This design was run with a modified .lib file in place of the original IHP SG13G2 PDK's. Gate delays, capacitances and power were changed (see the excerpt below), so these are not the results of the original IHP SG13G2. The PDK's .lef, .gds and wire RC files are unchanged.

### src/rtl/fetch_pkg.sv
// Shared types and constants for the KGP-RISC instruction-fetch sequencer.
package fetch_pkg;

  typedef enum logic [1:0] {
    FILL   = 2'd0,
    RUN    = 2'd1,
    BUBBLE = 2'd2
  } fetch_state_e;

  localparam int unsigned DEF_RESET_VECTOR = 0;

  localparam logic [2:0] OPC_BRANCH = 3'b011;
  localparam logic [2:0] OPC_JUMP   = 3'b100;
  localparam logic [3:0] FC_CALL    = 4'd9;
  localparam logic [3:0] FC_RET     = 4'd10;

  // Returns {is_call, is_ret} for the redirecting instruction's opcode/fcode.
  function automatic logic [1:0] ras_op(input logic [2:0] opcode, input logic [3:0] fcode);
    logic br;
    br = (opcode == OPC_BRANCH) || (opcode == OPC_JUMP);
    return {br && (fcode == FC_CALL), br && (fcode == FC_RET)};
  endfunction

endpackage

### src/rtl/fetch_unit_if.sv
// Redirect and instruction-memory bus between the fetch unit and its surroundings.
interface fetch_unit_if #(
  parameter int PC_W    = 8,
  parameter int INSTR_W = 32
);
  logic               PC_select;
  logic [PC_W-1:0]    branch_PC;
  logic               is_call;
  logic               is_ret;
  logic               imem_rd_en;
  logic [PC_W-1:0]    imem_addr;
  logic [INSTR_W-1:0] imem_rdata;

  // Redirect inputs are a level request: the fetch unit acts on them only in a
  // non-stalled RUN cycle, so upstream holds them across a stall. imem_rdata
  // corresponds to the imem_addr launched at the previous edge whenever
  // imem_rd_en is high.
  modport master (
    input  PC_select, branch_PC, is_call, is_ret, imem_rdata,
    output imem_rd_en, imem_addr
  );

  modport slave (
    output PC_select, branch_PC, is_call, is_ret, imem_rdata,
    input  imem_rd_en, imem_addr
  );
endinterface

### src/rtl/fetch_unit_ras.sv
// Circular return-address stack: push overwrites the oldest entry when full,
// pop of an empty stack or a push/pop conflict sets a sticky error.
module ret_addr_stack #(
  parameter int RAS_DEPTH = 4,
  parameter int PC_W      = 8
) (
  input  logic                         clk,
  input  logic                         rst_n,
  input  logic                         push,
  input  logic                         pop,
  input  logic                         conflict,
  input  logic [PC_W-1:0]              push_data,
  output logic [PC_W-1:0]              top,
  output logic [$clog2(RAS_DEPTH):0]   count,
  output logic                         err
);
  localparam int PTR_W = $clog2(RAS_DEPTH);
  localparam logic [PTR_W:0] FULL = (PTR_W+1)'(RAS_DEPTH);

  logic [PC_W-1:0]  entries_q [RAS_DEPTH];
  logic [PC_W-1:0]  entries_d [RAS_DEPTH];
  logic [PTR_W-1:0] ptr_q, ptr_d, wr_idx;
  logic [PTR_W:0]   count_q, count_d;
  logic             err_q, err_d;

  assign wr_idx = ptr_q + 1'b1;

  always_comb begin
    entries_d = entries_q;
    ptr_d     = ptr_q;
    count_d   = count_q;
    err_d     = err_q;
    if (conflict) begin
      err_d = 1'b1;
    end else if (push) begin
      entries_d[wr_idx] = push_data;
      ptr_d             = wr_idx;
      if (count_q != FULL) count_d = count_q + 1'b1;
    end else if (pop) begin
      if (count_q == '0) begin
        err_d = 1'b1;
      end else begin
        ptr_d   = ptr_q - 1'b1;
        count_d = count_q - 1'b1;
      end
    end
  end

  always_ff @(posedge clk) begin
    if (!rst_n) begin
      for (int i = 0; i < RAS_DEPTH; i++) entries_q[i] <= '0;
      ptr_q   <= '0;
      count_q <= '0;
      err_q   <= 1'b0;
    end else begin
      entries_q <= entries_d;
      ptr_q     <= ptr_d;
      count_q   <= count_d;
      err_q     <= err_d;
    end
  end

  assign top   = (count_q == '0) ? '0 : entries_q[ptr_q];
  assign count = count_q;
  assign err   = err_q;
endmodule

### src/rtl/fetch_unit.sv
// Instruction-fetch sequencer: owns the PC, drives the instruction memory,
// squashes the wrong-path word after a redirect and predicts returns via the RAS.
module fetch_unit
  import fetch_pkg::*;
#(
  parameter int              PC_W         = 8,
  parameter int              INSTR_W      = 32,
  parameter int              RAS_DEPTH    = 4,
  parameter logic [PC_W-1:0] RESET_VECTOR = PC_W'(DEF_RESET_VECTOR)
) (
  input  logic                       clk,
  input  logic                       rst_n,
  input  logic                       stall,
  fetch_unit_if.master               bus,
  output logic [INSTR_W-1:0]         instr,
  output logic [PC_W-1:0]            instr_pc,
  output logic                       instr_valid,
  output logic [PC_W-1:0]            ret_addr,
  output logic                       ras_err,
  output fetch_state_e               state_dbg,
  output logic [$clog2(RAS_DEPTH):0] ras_count_dbg
);
  fetch_state_e       state_q, state_d;
  logic [PC_W-1:0]    addr_q, addr_d;
  logic [PC_W-1:0]    ipc_q, ipc_d;
  logic [INSTR_W-1:0] instr_q, instr_d;
  logic               valid_q, valid_d;
  logic               take, push, pop, conflict;
  logic [PC_W-1:0]    target;

  // Only an instruction issued in RUN is on the correct path, so only RUN redirects.
  assign take     = (state_q == RUN) && bus.PC_select && !stall;
  assign conflict = take && bus.is_call && bus.is_ret;
  assign push     = take && bus.is_call && !bus.is_ret;
  assign pop      = take && bus.is_ret && !bus.is_call;
  assign target   = pop ? ret_addr : bus.branch_PC;

  ret_addr_stack #(.RAS_DEPTH(RAS_DEPTH), .PC_W(PC_W)) u_ras (
    .clk       (clk),
    .rst_n     (rst_n),
    .push      (push),
    .pop       (pop),
    .conflict  (conflict),
    .push_data (instr_pc + 1'b1),
    .top       (ret_addr),
    .count     (ras_count_dbg),
    .err       (ras_err)
  );

  always_comb begin
    state_d = state_q;
    addr_d  = addr_q;
    ipc_d   = ipc_q;
    instr_d = instr_q;
    valid_d = valid_q;
    if (!stall) begin
      instr_d = bus.imem_rdata;
      ipc_d   = addr_q;
      valid_d = 1'b1;
      addr_d  = addr_q + 1'b1;
      unique case (state_q)
        FILL, BUBBLE: state_d = RUN;
        RUN: begin
          state_d = RUN;
          if (take) begin
            // The word returning now follows the redirecting instruction: squash it.
            state_d = BUBBLE;
            valid_d = 1'b0;
            addr_d  = target;
          end
        end
        default: state_d = FILL;
      endcase
    end
  end

  always_ff @(posedge clk) begin
    if (!rst_n) begin
      state_q <= FILL;
      addr_q  <= RESET_VECTOR;
      ipc_q   <= '0;
      instr_q <= '0;
      valid_q <= 1'b0;
    end else begin
      state_q <= state_d;
      addr_q  <= addr_d;
      ipc_q   <= ipc_d;
      instr_q <= instr_d;
      valid_q <= valid_d;
    end
  end

  assign bus.imem_rd_en = rst_n && !stall;
  assign bus.imem_addr  = addr_q;
  assign instr          = instr_q;
  assign instr_pc       = ipc_q;
  assign instr_valid    = valid_q;
  assign state_dbg      = state_q;
endmodule
### src/flat_wrapper.sv
// flat-port wrapper written by rule: the top's interface ports become plain ports
module fetch_unit_flat import fetch_pkg::*;
#(
  parameter int              PC_W         = 8,
  parameter int              INSTR_W      = 32,
  parameter int              RAS_DEPTH    = 4,
  parameter logic [PC_W-1:0] RESET_VECTOR = PC_W'(DEF_RESET_VECTOR)
)
  (clk, rst_n, stall, instr, instr_pc, instr_valid, ret_addr, ras_err, state_dbg, ras_count_dbg, bus_PC_select, bus_branch_PC, bus_is_call, bus_is_ret, bus_imem_rdata, bus_imem_rd_en, bus_imem_addr);
  fetch_unit_if #(.PC_W(PC_W), .INSTR_W(INSTR_W)) bus_i ();
  input  logic clk;
  input  logic rst_n;
  input  logic stall;
  output logic [INSTR_W-1:0] instr;
  output logic [PC_W-1:0] instr_pc;
  output logic instr_valid;
  output logic [PC_W-1:0] ret_addr;
  output logic ras_err;
  output fetch_state_e state_dbg;
  output logic [$clog2(RAS_DEPTH):0] ras_count_dbg;
  input wire logic [$bits(bus_i.PC_select)-1:0] bus_PC_select;
  input wire logic [$bits(bus_i.branch_PC)-1:0] bus_branch_PC;
  input wire logic [$bits(bus_i.is_call)-1:0] bus_is_call;
  input wire logic [$bits(bus_i.is_ret)-1:0] bus_is_ret;
  input wire logic [$bits(bus_i.imem_rdata)-1:0] bus_imem_rdata;
  output wire logic [$bits(bus_i.imem_rd_en)-1:0] bus_imem_rd_en;
  output wire logic [$bits(bus_i.imem_addr)-1:0] bus_imem_addr;
  assign bus_i.PC_select = bus_PC_select;
  assign bus_i.branch_PC = bus_branch_PC;
  assign bus_i.is_call = bus_is_call;
  assign bus_i.is_ret = bus_is_ret;
  assign bus_i.imem_rdata = bus_imem_rdata;
  assign bus_imem_rd_en = bus_i.imem_rd_en;
  assign bus_imem_addr = bus_i.imem_addr;
  fetch_unit #(.PC_W(PC_W), .INSTR_W(INSTR_W), .RAS_DEPTH(RAS_DEPTH), .RESET_VECTOR(RESET_VECTOR)) u_core (.clk(clk), .rst_n(rst_n), .stall(stall), .bus(bus_i), .instr(instr), .instr_pc(instr_pc), .instr_valid(instr_valid), .ret_addr(ret_addr), .ras_err(ras_err), .state_dbg(state_dbg), .ras_count_dbg(ras_count_dbg));
endmodule
### config.mk
export PLATFORM = ihp-sg13g2
export DESIGN_NAME = fetch_unit_flat
export DESIGN_NICKNAME = d
export VERILOG_FILES = /design/src/rtl/fetch_pkg.sv /design/src/rtl/fetch_unit_if.sv /design/src/rtl/fetch_unit_ras.sv /design/src/rtl/fetch_unit.sv /design/src/flat_wrapper.sv
export SDC_FILE = /design/constraint.sdc
export NUM_CORES = 1
export LEC_CHECK = 0
export ABC_CLOCK_PERIOD_IN_PS = 2300
export CAP_MARGIN = 20
export CORE_AREA = 18 18 154 157
export CTS_BUF_LIST = sg13g2_buf_16
export CTS_CLUSTER_DIAMETER = 60
export CTS_CLUSTER_SIZE = 5
export DETAILED_ROUTE_END_ITERATION = 7
export DIE_AREA = 0 0 172 175
export DONT_BUFFER_PORTS = 1
export HOLD_SLACK_MARGIN = 0.15
export LIB_FILES = /design/modified/sg13g2_stdcell_typ_1p20V_25C.lib
export PLACE_DENSITY = 0.58
export SLEW_MARGIN = 30
export SYNTH_ARGS = -nofsm -noshare
export SYNTH_HDL_FRONTEND = slang
export SYNTH_SLANG_ARGS = --single-unit
### constraint.sdc
create_clock -name clk -period 2.3 [get_ports clk]
set_clock_uncertainty 0.15 [all_clocks]
set_input_delay 0.115 -clock clk [delete_from_list [all_inputs] [get_ports clk]]
set_output_delay 0.115 -clock clk [all_outputs]
set_load 0.1 [all_outputs]
### ihp-sg13g2_excerpts/config.mk
# Excerpt of ihp-sg13g2/config.mk
# The design's config.mk overrides what is set with ?=.
export DONT_USE_CELLS += \
sg13g2_lgcp_1 \
sg13g2_sighold \
sg13g2_slgcp_1 \
sg13g2_dfrbp_2
export MIN_ROUTING_LAYER    ?= Metal2
export MAX_ROUTING_LAYER    ?= Metal5
### ihp-sg13g2_excerpts/tech.lef
# Excerpt of ihp-sg13g2/lef/sg13g2_tech.lef
LAYER Metal1
  TYPE ROUTING ;
  DIRECTION HORIZONTAL ;
  PITCH 0.42 ;
  WIDTH 0.16 ;
END Metal1
LAYER Metal2
  TYPE ROUTING ;
  DIRECTION VERTICAL ;
  PITCH 0.48 ;
  WIDTH 0.20 ;
END Metal2
LAYER Metal3
  TYPE ROUTING ;
  DIRECTION HORIZONTAL ;
  PITCH 0.42 ;
  WIDTH 0.20 ;
END Metal3
LAYER Metal4
  TYPE ROUTING ;
  DIRECTION VERTICAL ;
  PITCH 0.48 ;
  WIDTH 0.20 ;
END Metal4
LAYER Metal5
  TYPE ROUTING ;
  DIRECTION HORIZONTAL ;
  PITCH 0.42 ;
  WIDTH 0.20 ;
END Metal5
# Excerpt of ihp-sg13g2/lef/sg13g2_stdcell.lef
SITE CoreSite
  CLASS CORE ;
  SIZE 0.48 BY 3.78 ;
END CoreSite
### ihp-sg13g2_excerpts/setRC.tcl
# Excerpt of ihp-sg13g2/setRC.tcl
# Resistance in kohm and capacitance in pF, per um of wire. Final timing uses extracted values instead.
set_layer_rc -layer Metal2 -resistance 2.53519E-03 -capacitance 1.69121E-04
set_layer_rc -layer Metal3 -resistance 1.54329E-03 -capacitance 1.82832E-04
set_layer_rc -layer Metal4 -resistance 6.31424E-04 -capacitance 1.66454E-04
set_layer_rc -layer Metal5 -resistance 6.84051E-04 -capacitance 8.57431E-05
set_wire_rc -signal -resistance 2.07259E-03 -capacitance 1.73072E-04
set_wire_rc -clock -resistance 2.48603E-03 -capacitance 1.44812E-04
### ihp-sg13g2_excerpts/modified/cells.lib
/* Modified .lib (not the original IHP SG13G2 values) */
/* An excerpt, not the whole library; the values are the modified ones that the flow read. It holds,
   for a selection of cell families, the type with the most total area after synthesis of run 1. It
   also covers part of the worst setup path after synthesis of run 1. Some of that path's arcs have
   their delay table, with only the index points near the path's slews and loads. Where several
   tables fit an arc's edges, the slowest sets its delay; tables that set no delay on this path are
   left out. The other tables are samples, cut to their first index points. Everything else is left
   out. */
/* /design/modified/sg13g2_stdcell_typ_1p20V_25C.lib (modified) */
library (sg13g2_stdcell_typ_1p20V_25C) {
  delay_model : table_lookup;
  capacitive_load_unit (1,pf);
  leakage_power_unit : "1pW";
  time_unit : "1ns";
  voltage_unit : "1V";
  nom_voltage : 1.2;
  power_lut_template (POWER_7x7ds1) {
    variable_1 : input_transition_time;
    variable_2 : total_output_net_capacitance;
  }
  lu_table_template (TIMING_DELAY_7x7ds1) {
    variable_1 : input_net_transition;
    variable_2 : total_output_net_capacitance;
  }
  power_lut_template (passive_POWER_7x1ds1) {
    variable_1 : input_transition_time;
  }
  cell (sg13g2_a21oi_1) {
    area : 9.072;
    cell_leakage_power : 54.949;
    pin (Y) {
      direction : "output";
      function : "!((A1*A2)+B1)";
      timing () {
        related_pin : "A1";
        timing_sense : negative_unate;
        timing_type : combinational;
        cell_rise (TIMING_DELAY_7x7ds1) {
          index_1 ("0.0186, 0.0966, 0.174");
          index_2 ("0.001, 0.0234");
          values ( \
            "0.0525394, 0.200147", \
            "0.0813655, 0.236501", \
            "0.097145, 0.267066" \
          );
        }
      }
      internal_power () {
        related_pin : "B1";
        rise_power (POWER_7x7ds1) {
          index_1 ("0.0186, 0.0966");
          index_2 ("0.001, 0.0234, 0.039");
          values ( \
            "0.0039686, 0.00476042, 0.00468738", \
            "0.00386341, 0.00432002, 0.00440501" \
          );
        }
      }
    }
    pin (A1) {
      direction : "input";
      capacitance : 0.00334545;
    }
    pin (A2) {
      direction : "input";
      capacitance : 0.00338493;
    }
    pin (B1) {
      direction : "input";
      capacitance : 0.0031949;
    }
  }
  cell (sg13g2_and2_1) {
    area : 9.072;
    cell_leakage_power : 82.566;
    pin (X) {
      direction : "output";
      function : "(A*B)";
      timing () {
        related_pin : "A";
        timing_sense : positive_unate;
        timing_type : combinational;
        cell_rise (TIMING_DELAY_7x7ds1) {
          index_1 ("0.0186, 0.0966");
          index_2 ("0.001, 0.0234");
          values ( \
            "0.0941424, 0.191816", \
            "0.139852, 0.238908" \
          );
        }
      }
    }
    pin (A) {
      direction : "input";
      capacitance : 0.00320363;
    }
    pin (B) {
      direction : "input";
      capacitance : 0.00319551;
    }
  }
  cell (sg13g2_buf_1) {
    area : 7.2576;
    cell_leakage_power : 55.1585;
    pin (X) {
      direction : "output";
      function : "A";
      timing () {
        related_pin : "A";
        timing_sense : positive_unate;
        timing_type : combinational;
        cell_rise (TIMING_DELAY_7x7ds1) {
          index_1 ("0.174, 0.3294, 0.6408");
          index_2 ("0.0234, 0.039");
          values ( \
            "0.201519, 0.252925", \
            "0.239191, 0.290499", \
            "0.293829, 0.344698" \
          );
        }
      }
    }
    pin (A) {
      direction : "input";
      capacitance : 0.00307821;
    }
  }
  cell (sg13g2_dfrbpq_1) {
    area : 48.9888;
    cell_leakage_power : 439.044;
    pin (Q) {
      direction : "output";
      function : "IQ";
      timing () {
        related_pin : "CLK";
        timing_sense : non_unate;
        timing_type : rising_edge;
        cell_rise (TIMING_DELAY_7x7ds1) {
          index_1 ("0.0186, 0.0966");
          index_2 ("0.0648, 0.108");
          values ( \
            "0.31317, 0.424344", \
            "0.348421, 0.459668" \
          );
        }
      }
    }
    pin (CLK) {
      direction : "input";
      capacitance : 0.00290816;
      internal_power () {
        rise_power (passive_POWER_7x1ds1) {
          index_1 ("0.0186, 0.0966, 0.174");
          values ( \
            "0.0215413, 0.020788, 0.0208395" \
          );
        }
      }
    }
    pin (D) {
      direction : "input";
      capacitance : 0.0014906;
    }
    pin (RESET_B) {
      direction : "input";
      capacitance : 0.00534099;
    }
    ff (IQ,IQN) {
      clear : "RESET_B'";
      clocked_on : "CLK";
      next_state : "D";
    }
  }
  cell (sg13g2_inv_1) {
    area : 5.4432;
    cell_leakage_power : 44.7323;
    pin (Y) {
      direction : "output";
      function : "!(A)";
      timing () {
        related_pin : "A";
        timing_sense : negative_unate;
        timing_type : combinational;
        cell_rise (TIMING_DELAY_7x7ds1) {
          index_1 ("0.0186, 0.0966, 0.174");
          index_2 ("0.001, 0.0234");
          values ( \
            "0.027968, 0.11546", \
            "0.0541734, 0.173235", \
            "0.0672646, 0.219001" \
          );
        }
      }
    }
    pin (A) {
      direction : "input";
      capacitance : 0.00329757;
    }
  }
  cell (sg13g2_mux2_1) {
    area : 18.144;
    pin (X) {
      direction : "output";
      function : "(!S*A0)+(S*A1)";
      timing () {
        related_pin : "A1";
        timing_sense : positive_unate;
        timing_type : combinational;
        cell_rise (TIMING_DELAY_7x7ds1) {
          index_1 ("1.263, 2.5074");
          index_2 ("0.001, 0.0234");
          values ( \
            "0.453136, 0.650219", \
            "0.573267, 0.815334" \
          );
        }
      }
    }
    pin (A0) {
      direction : "input";
      capacitance : 0.00392058;
    }
    pin (A1) {
      direction : "input";
      capacitance : 0.0040673;
    }
    pin (S) {
      direction : "input";
      capacitance : 0.00712094;
    }
  }
  cell (sg13g2_mux4_1) {
    area : 38.1024;
    cell_leakage_power : 218.538;
    pin (X) {
      direction : "output";
      function : "(A0*(!S0*!S1))+(A1*(S0*!S1))+(A2*(!S0*S1))+(A3*(S0*S1))";
    }
    pin (A0) {
      direction : "input";
      capacitance : 0.00392318;
    }
    pin (A1) {
      direction : "input";
      capacitance : 0.00389123;
    }
    pin (A2) {
      direction : "input";
      capacitance : 0.00392128;
    }
    pin (A3) {
      direction : "input";
      capacitance : 0.00400836;
    }
    pin (S0) {
      direction : "input";
      capacitance : 0.0116308;
    }
    pin (S1) {
      direction : "input";
      capacitance : 0.00707545;
    }
  }
  cell (sg13g2_nand2_1) {
    area : 7.2576;
    cell_leakage_power : 39.8103;
    pin (Y) {
      direction : "output";
      function : "!(A*B)";
      internal_power () {
        related_pin : "B";
        rise_power (POWER_7x7ds1) {
          index_1 ("0.0186, 0.0966, 0.174");
          index_2 ("0.001, 0.0234, 0.039");
          values ( \
            "0.0031074, 0.00334243, 0.00330312", \
            "0.00286439, 0.00312558, 0.00313386", \
            "0.00304971, 0.00302734, 0.00308646" \
          );
        }
      }
    }
    pin (A) {
      direction : "input";
      capacitance : 0.00386715;
    }
    pin (B) {
      direction : "input";
      capacitance : 0.00399068;
    }
  }
  cell (sg13g2_nand3_1) {
    area : 9.072;
    pin (Y) {
      direction : "output";
      function : "!(A*B*C)";
      timing () {
        related_pin : "C";
        timing_sense : negative_unate;
        timing_type : combinational;
        cell_fall (TIMING_DELAY_7x7ds1) {
          index_1 ("0.0966, 0.174, 0.3294");
          index_2 ("0.001, 0.0234, 0.039");
          values ( \
            "0.11605, 0.313268, 0.444067", \
            "0.139845, 0.350256, 0.482779", \
            "0.172549, 0.413601, 0.553757" \
          );
        }
      }
    }
    pin (A) {
      direction : "input";
      capacitance : 0.00385889;
    }
    pin (B) {
      direction : "input";
      capacitance : 0.00403272;
    }
    pin (C) {
      direction : "input";
      capacitance : 0.00399209;
    }
  }
  cell (sg13g2_nor2b_1) {
    area : 9.072;
    cell_leakage_power : 122.443;
    pin (Y) {
      direction : "output";
      function : "!(A+!B_N)";
    }
    pin (A) {
      direction : "input";
      capacitance : 0.00353741;
    }
    pin (B_N) {
      direction : "input";
      capacitance : 0.00274178;
    }
  }
  cell (sg13g2_nor3_1) {
    area : 9.072;
    pin (Y) {
      direction : "output";
      function : "!(A+B+C)";
      timing () {
        related_pin : "B";
        timing_sense : negative_unate;
        timing_type : combinational;
        cell_fall (TIMING_DELAY_7x7ds1) {
          index_1 ("0.0966, 0.174, 0.3294");
          index_2 ("0.001, 0.0234");
          values ( \
            "0.0993992, 0.220913", \
            "0.127781, 0.284082", \
            "0.16553, 0.379228" \
          );
        }
      }
    }
    pin (A) {
      direction : "input";
      capacitance : 0.00364329;
    }
    pin (B) {
      direction : "input";
      capacitance : 0.00365693;
    }
    pin (C) {
      direction : "input";
      capacitance : 0.0035075;
    }
  }
  cell (sg13g2_o21ai_1) {
    area : 9.072;
    cell_leakage_power : 100.046;
    pin (Y) {
      direction : "output";
      function : "!((A1+A2)*B1)";
      timing () {
        related_pin : "B1";
        timing_sense : negative_unate;
        timing_type : combinational;
        when : "(!A1 * A2)";
        cell_rise (TIMING_DELAY_7x7ds1) {
          index_1 ("0.174, 0.3294");
          index_2 ("0.001, 0.0234");
          values ( \
            "0.0818911, 0.24032", \
            "0.105137, 0.316465" \
          );
        }
      }
    }
    pin (A1) {
      direction : "input";
      capacitance : 0.0034727;
    }
    pin (A2) {
      direction : "input";
      capacitance : 0.00344082;
    }
    pin (B1) {
      direction : "input";
      capacitance : 0.00330592;
    }
  }
  cell (sg13g2_or3_1) {
    area : 12.7008;
    cell_leakage_power : 81.6884;
    pin (X) {
      direction : "output";
      function : "(A+B+C)";
      timing () {
        related_pin : "A";
        timing_sense : positive_unate;
        timing_type : combinational;
        cell_rise (TIMING_DELAY_7x7ds1) {
          index_1 ("0.0186, 0.0966, 0.174");
          index_2 ("0.001, 0.0234, 0.039");
          values ( \
            "0.0781132, 0.159958, 0.212847", \
            "0.127585, 0.209907, 0.262748", \
            "0.161219, 0.244863, 0.297658" \
          );
        }
      }
    }
    pin (A) {
      direction : "input";
      capacitance : 0.00306119;
    }
    pin (B) {
      direction : "input";
      capacitance : 0.0029826;
    }
    pin (C) {
      direction : "input";
      capacitance : 0.00283563;
    }
  }
  cell (sg13g2_tiehi) {
    area : 7.2576;
    cell_leakage_power : 52.8402;
    pin (L_HI) {
      direction : "output";
      function : "1";
    }
  }
  cell (sg13g2_xnor2_1) {
    area : 14.5152;
    cell_leakage_power : 89.5928;
    pin (Y) {
      direction : "output";
      function : "!(A^B)";
      timing () {
        related_pin : "A";
        timing_sense : non_unate;
        timing_type : combinational;
        cell_rise (TIMING_DELAY_7x7ds1) {
          index_1 ("0.0186, 0.0966");
          index_2 ("0.001, 0.0234");
          values ( \
            "0.0859458, 0.294536", \
            "0.129462, 0.345361" \
          );
        }
      }
    }
    pin (A) {
      direction : "input";
      capacitance : 0.00680237;
    }
    pin (B) {
      direction : "input";
      capacitance : 0.00615686;
    }
  }
}
(results with the modified .lib)
Word level (Yosys, flattened, before mapping)
Cells that the tools add are included.
Widths: inputs -> output; s select.
{ "word_totals": {"regBits": 89, "input_bits": 46, "out_inout_bits": 64} }
{ "classes": {"addsub": 6, "n_lt_le_gt_ge": 3, "n_eq_ne": 6, "muxes": 25, "n_bitwise": 3, "n_reduce_logical": 22} }
{ "op_table": {"columns": ["operator", "count"], "rows": [
  ["$mux 8", 7],
  ["$bwmux 32", 1],
  ["$add 8x1->8 const B", 2],
  ["$bmux 8 s2", 1],
  ["$demux 8 s2", 1],
  ["$mux 3", 4],
  ["$logic_and 1x1->1", 9],
  ["$mux 2", 4],
  ["$ge 3x3->1 const B", 2],
  ["$mux 1", 6],
  ["$not 2->3", 2],
  ["$reduce_and 3->1", 2],
  ["$reduce_bool 2->1", 3],
  ["$ne 2x2->1 const B", 2],
  ["$pmux 2 s2", 1],
  ["$reduce_and 4->1", 1],
  ["$add 3x1->3 const B", 1],
  ["$logic_not 1->1", 3],
  ["$logic_not 3->1", 1],
  ["$lt 3x1->1 const B", 1],
  ["$ne 3x3->1 const B", 1],
  ["$sub 3x1->3 const B", 1],
  ["$add 2x1->2 const B", 1],
  ["$eq 2x1->1 const B", 1],
  ["other kinds (7)", 7]
]} }

Logic depth before layout (Yosys ltp)
Gate-level depths: netlist of run 1.
{ "depth": {"depth_word": 8, "ltp_mapped": 8, "depth_no_buf": 5} }

Hierarchy
From an unflattened synthesis of run 1, not the netlist that was laid out.
{ "unflattened": {"cells_unflattened": 482, "area_unflattened_um2": 8309.8} }
{ "modules_own_cells": {"columns": ["module", "n_inst", "cells_per_inst", "area_per_inst_um2", "seq_area_each_um2"], "rows": [
  ["fetch_unit", 1, 284, 4668.3, 2498.4],
  ["ret_addr_stack", 1, 198, 3641.5, 1861.6]
]} }

Least setup slack after synthesis of run 1
No wires, ideal clock.
{ "synth_path": {"path_type": "register to register", "startpoint": "register u_core.u_ras.count_q[0] (netlist: u_core.u_ras.count[0])", "endpoint": "register u_core.addr_q[5] (netlist: u_core.bus.imem_addr[5])", "setup_ns": 0.127, "t_arrival_ns": 3.068, "required_ns": 2.023, "slack_ns": -1.045, "path_stages_with_launch": 8, "path_buffers": 2, "period_less_slack_ns": 3.345, "path_cell_list": "dfrbpq_1 > buf_1 > nor3_1 > buf_1 > nor2b_1 > mux2_1 > nand3_1 > o21ai_1"} }
{ "synth_via": {"elab_chain_len": 5} }
{ "synth_rtl": {"columns": ["item", "line_no", "source"], "rows": [
  ["start, declared", "fetch_unit_ras.sv:23", "logic [PTR_W:0] count_q, count_d;"],
  ["start signal, assigned", "fetch_unit_ras.sv:58", "count_q <= count_d;"],
  ["$logic_not 3->1", "fetch_unit_ras.sv:63", "assign top = (count_q == '0) ? '0 : entries_q[ptr_q];"],
  ["$mux 8", "fetch_unit_ras.sv:63", null],
  ["net ret_addr[5]", "flat_wrapper.sv:17", "output logic [PC_W-1:0] ret_addr;"],
  ["$mux 8", "fetch_unit.sv:36", "assign target = pop ? ret_addr : bus.branch_PC;"],
  ["$mux 8", "fetch_unit.sv:65", "if (take) begin"],
  ["$mux 8", "fetch_unit.sv:61", "unique case (state_q)"],
  ["end signal, assigned", "fetch_unit.sv:86", "addr_q <= addr_d;"],
  ["end, declared", "fetch_unit.sv:24", "logic [PC_W-1:0] addr_q, addr_d;"]
]} }
The timed path passes the listed nets, and every way through them passes these cells.
A chain may end at the register's enable or synchronous reset.

Use of the excerpt's cells after synthesis of run 1
{ "synth_cells_by_type": {"columns": ["lib_cell", "count", "area_um2"], "rows": [
  ["dfrbpq_1", 89, 4360.0],
  ["nand2_1", 92, 667.7],
  ["a21oi_1", 68, 616.9],
  ["mux4_1", 8, 304.8],
  ["buf_1", 33, 239.5],
  ["nor2b_1", 26, 235.9],
  ["o21ai_1", 21, 190.5],
  ["mux2_1", 10, 181.4],
  ["nor3_1", 16, 145.2],
  ["and2_1", 10, 90.7],
  ["xnor2_1", 5, 72.6],
  ["nand3_1", 7, 63.5],
  ["inv_1", 9, 49.0],
  ["or3_1", 3, 38.1],
  ["tiehi", 1, 7.3],
  ["types not in the excerpt (18)", 82, 881.7],
  ["total", 480, 8144.7]
]} }

Slew, load and delay along the worst setup path after synthesis of run 1
No wires, ideal clock.
{ "synth_path_start": {"path_type": "register to register", "launch_clock_arrival_ns": 0.0000} }
{ "synth_path_arcs": {"columns": ["lib_cell", "pins", "edge_in_out", "input_slew_ns", "load_pF", "arc_delay_ns", "out_arrival_ns"], "rows": [
  ["dfrbpq_1", "CLK->Q", "rise->rise", 0.0000, 0.1031, 0.4034, 0.4034],
  ["buf_1", "A->X", "rise->rise", 0.3931, 0.0317, 0.2776, 0.6810],
  ["nor3_1", "B->Y", "rise->fall", 0.1648, 0.0065, 0.1617, 0.8427],
  ["buf_1", "A->X", "fall->fall", 0.1956, 0.0348, 0.2281, 1.0708],
  ["nor2b_1", "A->Y", "fall->rise", 0.1361, 0.1041, 1.2291, 2.2999],
  ["mux2_1", "A1->X", "rise->rise", 1.5340, 0.0042, 0.5084, 2.8083],
  ["nand3_1", "C->Y", "rise->fall", 0.1507, 0.0032, 0.1531, 2.9614],
  ["o21ai_1", "B1->Y", "fall->rise", 0.3091, 0.0015, 0.1065, 3.0679]
]} }
{ "synth_capture": {"t_arrival_ns": 3.0679, "required_ns": 2.0226, "slack_ns": -1.0453} }

(results with the modified .lib)
==> results of run 1 <==
-- layout make-up --
cell class	instances	area share
clock buffer	17	0.0668
tie	89	0.0560
clock inverter	7	0.00330
timing repair buffer	175	0.193
multi-input combinational	343	0.298
sequential	89	0.379
inverter	9	0.00425
-- flip-flops by register name, summed over array words and instances, names as in the netlist --
signal                  cells
u_core.state_dbg            2
u_core.u_ras.entries_q     32
u_core.instr               32
u_core.u_ras.count          3
u_core.bus.imem_addr        8
u_core.u_ras.err            1
u_core.instr_pc             8
u_core.u_ras.ptr_q          2
u_core.instr_valid          1
-- metal layers --
| layer | vias to the layer above | GRT usage | wire length, um |
|---|---|---|---|
| Metal1 | 2103 | - | - |
| Metal2 | 1875 | 0.223 | 10500 |
| Metal3 | 89 | 0.129 | 7960 |
| Metal4 | 0 | 0 | 502 |
| Metal5 | - | 0 | 0 |
-- metrics by stage --
stage | setup WS (ns) | area (um^2) | util
finish | 0.105 | 11500 | 0.626
global route | -0.0318 | 11500 | 0.626
CTS | 0.0240 | 11500 | 0.623
detailed placement | 0.202 | 9050 | 0.491
global placement | 0.244 | 9050 | 0.491
floorplan | -0.0925 | 8840 | -
-- worst max-delay path: stages (launching register included) --
cell and delay, ns:
dfrbpq_1 0.19, buf_1 0.48, nand2_1 0.19, dlygate4sd3_1 0.52, a21oi_1 0.09, dlygate4sd3_1 0.46
-- how the worst min path moves through the flow --
stage	end	start	slack, ns
floorplan	u_core.instr[0]	bus_imem_rdata[0]	0.10
global placement	u_core.u_ras.entries_q[19]	rst_n	0.09
detailed placement	u_core.u_ras.entries_q[6]	rst_n	0.1
CTS	u_core.bus.imem_addr[4]	bus_is_ret	0.17
global route	u_core.bus.imem_addr[4]	bus_is_ret	0.17
finish	u_core.bus.imem_addr[6]	stall	0.17
-- report_power, final --
| group | internal (mW) | total, mW | switching (mW) |
|---|---|---|---|
| logic | 0.222 | 0.371 | 0.149 |
| clock network | 2.00 | 2.55 | 0.557 |
| registers | 4.18 | 4.31 | 0.130 |
| total | 6.40 | 7.23 | 0.835 |
-- timing repair --
item,4_1_cts,5_1_grt
hold endpoints to repair,64,0
setup buffers,0,4
endpoints found under the setup margin,0,8
gates resized for setup,0,7
hold buffers,99,0
-- kinds of logic (layout without fill, tap and decap cells) --
kind of cell,after synthesis,after routing,share of synthesized area
AND/OR/NAND/NOR,217,217,0.229
buffers and inverters,47,208,0.0448
multiplexers,18,18,0.0597
other,1,89,0.000891
AO/OA/AOI/OAI,99,99,0.115
XOR/XNOR,9,9,0.0160
flip-flops,89,89,0.535
-- cells in the final DEF (no fill, tap or decap), drive strengths merged --
cell,n
mux4,8
or3,3
xnor2,5
a221oi,3
dlygate4sd3,99
and3,2
buf,93
tiehi,89
nor2b,26
nand3,7
nand2,92
nor3,20
a21oi,68
nor2,31
xor2,4
nand2b,15
mux2,10
nor4,2
inv,16
dfrbpq,89
and2,10
nand4,4
o21ai,21
nand3b,2
a21o,4
and4,3
a22oi,3
==> impl_metrics.toml, run 1 <==
[critical_path]
r2r_start = "u_core.instr_pc[6]"
crit_fanout = 3
r2r_setup_slack_ns = 0.11
endpoint = "u_core.instr_pc[6]"
critPathKind = "reg -> reg"
worstPathArrival_ns = 2.22
start_kind = "flop"
reg2reg_to = "u_core.instr_pc[6]"
required_ns = 2.33
crit_path_end_kind = "flop"
worstSetupStartpoint = "u_core.instr_pc[6]"
worstRegToRegCells = 5

[placed_design]
gp_congestion = 0.482
io_buffers = 0
dpl.cell_count = 600
place_hpwl_mm = 13.1

[synth]
ys.flop_type = "dfrbpq_1"
yosys.cell_count.top_type = "nand2_1"
synth_top_area_share = 0.535
synth_area_leaders = "dfrbpq_1 (54%), nand2_1 (8.2%), a21oi_1 (7.6%)"
synth_common_cells = "nand2_1 (92), dfrbpq_1 (89), a21oi_1 (68), buf_1 (33)"
synth_area_um2 = 8140
seq_area_frac_synth = 0.535
yosys_warnings = 1
synth_cell_types = 33
avgSynthCellArea_um2 = 17.0
synth_top_cell_by_area = "dfrbpq_1"
ys_seq_elements = 89
syn_inst = 480

[die]
fp.dieW_um = 172
start_util = 0.442
die_h_um = 175
die-area_um2 = 30100
rows = 36
nWellTaps = 0
ios = 110
core_region_area_um2 = 18400

[status]
violations = "fanout limit"
status = "complete, but fails checks"

[final_layout]
fillers = 915
diodes = 0
area_growth_pct = 41.7
fin_nets = 770
final-seq-area_um2 = 4370
drive_above_1_share = 0.0782
multi_input_area_um2 = 3440
final_cells = 729

[cts]
cts_tree = "built"
path_clk_slew_ns = 0.03
cts_buffer_depth = 2
clock-sinks = 89
clk_latency_ns = 0.30
htreeDepth = 4
root_buffer = "buf_16"
tritoncts.num_buffers = 17

[sta]
timing.fmax_ghz = 0.456
tightest_slew_ns = 0.687
hold_violations = 0
final.setup.tns_ns = 0
setup_viol = 0
timing.slew.headroom = 0.726
rsz0062_at_grt = "true"
final_max_slew_viol_count = 0
drv_fanout = 1
hold_slack_ns = 0.169
period_needed_ns = 2.19
finalCritPeriodShare = 0.954

[route]
vias = 4067
ant_nets = 0
postRouteWirelength_mm = 19.0
via_per_inst = 5.58
drt_first_pass_iters = 4
wire_per_inst_um = 26.0
drc = 0
drt_iter0_markers = 172

[pwr]
powerDensity_nw_per_um2 = 627
fin_total_pwr_mw = 7.23
peakVddDrop_mv = 8.31
p_leak_nw = 427

[global_routing]
grt_max_degree = 54
antenna_found_initial = 0
grt_first_pass_wirelength_mm = 29.3
grt_usage = 0.0860
grt_pass1_vias = 4139
grt-ovfl-total = 0

[worst_hold_path]
min_path_cells = 4
worstHoldPathType = "in -> reg"

[flow_run]
cap_violations = 0
No activity file was read; power rests on OpenSTA's default activity.
==> inputs of run 2 (changes only) <==
CELL_PAD_IN_SITES_DETAIL_PLACEMENT = 0   (was default)
CELL_PAD_IN_SITES_GLOBAL_PLACEMENT = 1   (was default)
PLACE_DENSITY = 0.72   (was 0.58)
(results with the modified .lib)
==> impl_metrics.toml, run 2 (synthesis results as in run 1) <==
[sta]
setup_viol = 0
drv_fanout = 1
final_max_slew_viol_count = 0
finalCritPeriodShare = 0.949
timing.slew.headroom = 0.737
final.setup.tns_ns = 0
timing.fmax_ghz = 0.458
fin_ws_ns = 0.117
hold_violations = 0
tightest_slew_ns = 0.660
period_needed_ns = 2.18
hold_slack_ns = 0.176
rsz0062_at_grt = "false"

[pwr]
peakVddDrop_mv = 6.74
netSwitchingPower_mw = 0.859
powerDensity_nw_per_um2 = 643
pwr-share-clk = 0.358
p_leak_nw = 435
seqPwrFrac = 0.594
p_int_mw = 6.39
p_comb_frac = 0.048
swShare = 0.118
fin_total_pwr_mw = 7.25

[die]
nWellTaps = 0
ios = 110
die_h_um = 175
core_region_area_um2 = 18400
rows = 36
die-area_um2 = 30100
start_util = 0.442
fp.dieW_um = 172

[final_layout]
diodes = 0
mostFrequentLayoutCell = "nand2_1"
final_area_um2 = 11300
drive_above_1_share = 0.0739
fin_nets = 751
area_growth_pct = 38.4
final_cell_mix = "nand2_1 (92), tiehi (89), dfrbpq_1 (84)"

[cts]
tritoncts.num_buffers = 17
htreeDepth = 4
path_clk_slew_ns = 0.03
root_buffer = "buf_16"
cts_tree = "built"
clock-sinks = 89
clk_latency_ns = 0.29
cts_buffer_depth = 2

[placed_design]
io_buffers = 0
place_hpwl_mm = 13.3
placed_cell_area_um2 = 9040
gp_congestion = 0.474
preCtsSetupSlack_ns = 0.161

[critical_path]
crit_fanout = 8
slowest_delay_ns = 0.47
cpMostUsedCell = "buf_1"
critPathKind = "in -> reg"
start_kind = "input pin"
crit_path_end_kind = "flop"
slowest_stage = "dlygate4sd3_1"
required_ns = 2.32
worstPathArrival_ns = 2.21
path_cells = "dlygate4sd3_1 -> buf_1 -> buf_2 -> inv_2 -> buf_1 -> buf_1 -> a21oi_1 -> dlygate4sd3_1"

[route]
wl_metal4_um = 593
drc = 0
wire_per_inst_um = 26.0
wl_metal3_mm = 8.11
via_per_inst = 5.51
ant_nets = 0
wl_metal2_mm = 9.95
vias = 3952
postRouteWirelength_mm = 18.7
drt_iter0_markers = 222
drt_first_pass_iters = 4

[global_routing]
antenna_found_initial = 0
grt_usage = 0.0856
grt_pass1_vias = 4151
grt_max_degree = 40
grt_first_pass_wirelength_mm = 29.1
grt-ovfl-total = 0

[worst_hold_path]
worstHoldPathType = "reg -> reg"

[status]
violations = "fanout limit"
status = "complete, but fails checks"

[flow_run]
cap_violations = 0
## run 2: changes by cell type in the layout (fill, tap and decap cells not counted), moves of 4 or more
cell and delta:
buf_2 -6, buf_1 +4, dlygate4sd3_1 -18, inv_1 +6
## run 2: final timing paths
check	from	endpoint	slack, ns	cells past startpoint
worst max-delay path	rst_n	u_core.instr[20]	0.12	8
worst min-delay path	u_core.u_ras.entries_q[14]	u_core.u_ras.entries_q[14]	0.18	2
worst max register to register	u_core.u_ras.ptr_q[1]	u_core.bus.imem_addr[3]	0.17	6
worst min register to register	u_core.u_ras.entries_q[14]	u_core.u_ras.entries_q[14]	0.18	2
## run 2: layout make-up
| type | instances | area (um^2) |
|---|---|---|
| clock buffer | 17 | 771 |
| clock inverter | 14 | 76.2 |
| fill | 948 | 7150 |
| inverter | 9 | 50.8 |
| multi-input combinational | 343 | 3440 |
| sequential | 89 | 4370 |
| tie | 89 | 646 |
| timing repair buffer | 156 | 1920 |
## run 2: what timing repair did
action / 4_1_cts / 5_1_grt
resized for setup: 0 / 8
hold buffers: 81 / 0
setup endpoints to repair: 0 / 28
hold endpoints to repair: 62 / 0
setup buffers: 0 / 1
## run 2: critical path, delay by kind of cell
kind                   cells  cell delay, ns
buffers and inverters      7            1.98
AO/OA/AOI/OAI              1            0.10
## run 2: power by group through the flow
stage	registers [mW]	clock network, mW	logic (mW)
2_1_floorplan	4.38	0	0.133
4_1_cts	4.31	2.63	0.337
6_report	4.31	2.59	0.346
3_3_place_gp	4.35	0	0.189
5_1_grt	4.31	2.69	0.369
3_5_place_dp	4.35	0	0.191
## run 2: per-layer routing
metal   GRT usage  share of wire
Metal4    0.00133          0.032
Metal5          0        0.00011
Metal3      0.135           0.43
Metal2      0.214           0.53
## run 2: through the flow
step | instances | util
4_1_cts | 711 | 0.609
2_1_floorplan | 568 | -
3_5_place_dp | 599 | 0.491
6_report | 717 | 0.612
3_3_place_gp | 599 | 0.491
5_1_grt | 717 | 0.612
==> inputs of run 3 (changes only) <==
GPL_TIMING_DRIVEN = 0   (was default)
REMOVE_ABC_BUFFERS = 1   (was default)
(results with the modified .lib)
==> impl_metrics.toml, run 3 (synthesis results as in run 1) <==
[critical_path]
crit_path_end_kind = "flop"
slowest_stage = "nor4_2"
critPathKind = "reg -> reg"
r2r_start = "u_core.state_dbg[0]"
slowest_delay_ns = 0.34
worstPathArrival_ns = 2.49
endpoint = "u_core.u_ras.entries_q[20]"
required_ns = 2.34
reg2reg_to = "u_core.u_ras.entries_q[20]"
r2r_setup_slack_ns = -0.15
path_cells = "nand3b_1 -> buf_1 -> nand2b_2 -> buf_8 -> nor4_2 -> buf_4 -> mux2_1 -> and2_1"
worstRegToRegCells = 8
crit_fanout = 7
worstSetupStartpoint = "u_core.state_dbg[0]"
start_kind = "flop"

[route]
wl_metal2_mm = 10.6
drc = 0
drt_iter0_markers = 228
wl_metal3_mm = 8.73
postRouteWirelength_mm = 19.7
wire_per_inst_um = 27.3
wl_metal4_um = 366
via_per_inst = 5.48
ant_nets = 0
vias = 3953
drt_first_pass_iters = 4

[global_routing]
antenna_found_initial = 0
grt-ovfl-total = 0
grt_pass1_vias = 4183
grt_max_degree = 36
grt_usage = 0.0895
grt_first_pass_wirelength_mm = 30.1

[sta]
hold_violations = 0
drv_fanout = 1
hold_slack_ns = 0.140
timing.slew.headroom = 0.563
period_needed_ns = 2.45
final.setup.tns_ns = -1.75
fin_ws_ns = -0.149
finalCritPeriodShare = 1.06
tightest_slew_ns = 1.10
rsz0062_at_grt = "true"
setup_viol = 19
final_max_slew_viol_count = 0
timing.fmax_ghz = 0.408

[pwr]
swShare = 0.118
p_comb_frac = 0.046
p_int_mw = 6.40
powerDensity_nw_per_um2 = 622
peakVddDrop_mv = 12.2
pwr-share-clk = 0.353
netSwitchingPower_mw = 0.852
seqPwrFrac = 0.600
p_leak_nw = 425
fin_total_pwr_mw = 7.25

[die]
die_h_um = 175
rows = 36
fp.dieW_um = 172
core_region_area_um2 = 18400
nWellTaps = 0
die-area_um2 = 30100
ios = 110
start_util = 0.442

[final_layout]
area_growth_pct = 43.1
final_cell_mix = "nand2_1 (89), tiehi (89), dlygate4sd3_1 (81)"
drive_above_1_share = 0.137
final_core_util = 0.633
diodes = 0
fin_nets = 763
multi_input_area_um2 = 3550
final-seq-area_um2 = 4380
fillers = 897

[cts]
tritoncts.num_buffers = 17
clock-sinks = 89
htreeDepth = 4
path_clk_slew_ns = 0.03
clk_latency_ns = 0.30
root_buffer = "buf_16"
cts_tree = "built"
cts_buffer_depth = 2

[worst_hold_path]
min_path_cells = 4
worstHoldPathType = "in -> reg"

[placed_design]
gp_congestion = 0.513
preCtsSetupSlack_ns = -1.63
place_hpwl_mm = 13.1
io_buffers = 0

[status]
status = "complete, but fails checks"
violations = "fanout limit, setup timing"

[flow_run]
cap_violations = 0
[run 3: area by class of cell]
cell class	instances	area share
Sequential cell	89	0.376
Tie cell	89	0.0554
Timing Repair Buffer	168	0.190
Clock inverter	7	0.00327
Multi-Input combinational cell	343	0.305
Clock buffer	17	0.0662
Inverter	9	0.00420
[run 3: power groups by stage]
stage / clock network, mW / registers [mW] / logic (mW)
floorplan: 0 / 4.38 / 0.116
global placement: 0 / 4.39 / 0.142
detailed placement: 0 / 4.39 / 0.149
CTS: 2.59 / 4.35 / 0.316
global route: 2.65 / 4.35 / 0.360
finish: 2.56 / 4.35 / 0.337
[run 3: per-layer routing]
layer   GRT usage  vias to the layer above  part of all wire
Metal5          0                        -            0.0014
Metal2      0.218                     1785              0.54
Metal1          -                     2093                 -
Metal4   0.000736                        2             0.019
Metal3      0.146                       73              0.44
[run 3: worst max-delay path, delay by kind of cell (launching register included)]
kind                   cells  cell delay [ns]
flip-flops                 1             0.33
AND/OR/NAND/NOR            4             0.92
buffers and inverters      3             0.61
multiplexers               1             0.34
[run 3: stage by stage]
stage          instances  instance area, um^2
2_1_floorplan        530                 8470
3_5_place_dp         571                 8800
3_3_place_gp         530                 8470
4_1_cts              703                11300
6_report             722                11700
5_1_grt              722                11700
[run 3: how the worst min path moves through the flow]
stage	slack (ns)	from	end
after detailed placement	0.09	rst_n	u_core.u_ras.entries_q[23]
after global placement	0.09	rst_n	u_core.u_ras.entries_q[23]
after CTS	0.16	rst_n	u_core.u_ras.entries_q[7]
after global routing	0.19	u_core.u_ras.entries_q[15]	u_core.u_ras.entries_q[15]
final	0.14	stall	u_core.instr_pc[5]
after floorplan	0.07	rst_n	u_core.u_ras.entries_q[6]
[run 3: what timing repair did]
item | in CTS | in global routing
hold endpoints to repair | 63 | 0
setup buffers | 32 | 16
pin swaps | 21 | 13
setup endpoints to repair | 54 | 43
hold buffers | 81 | 0
resized for setup | 41 | 39
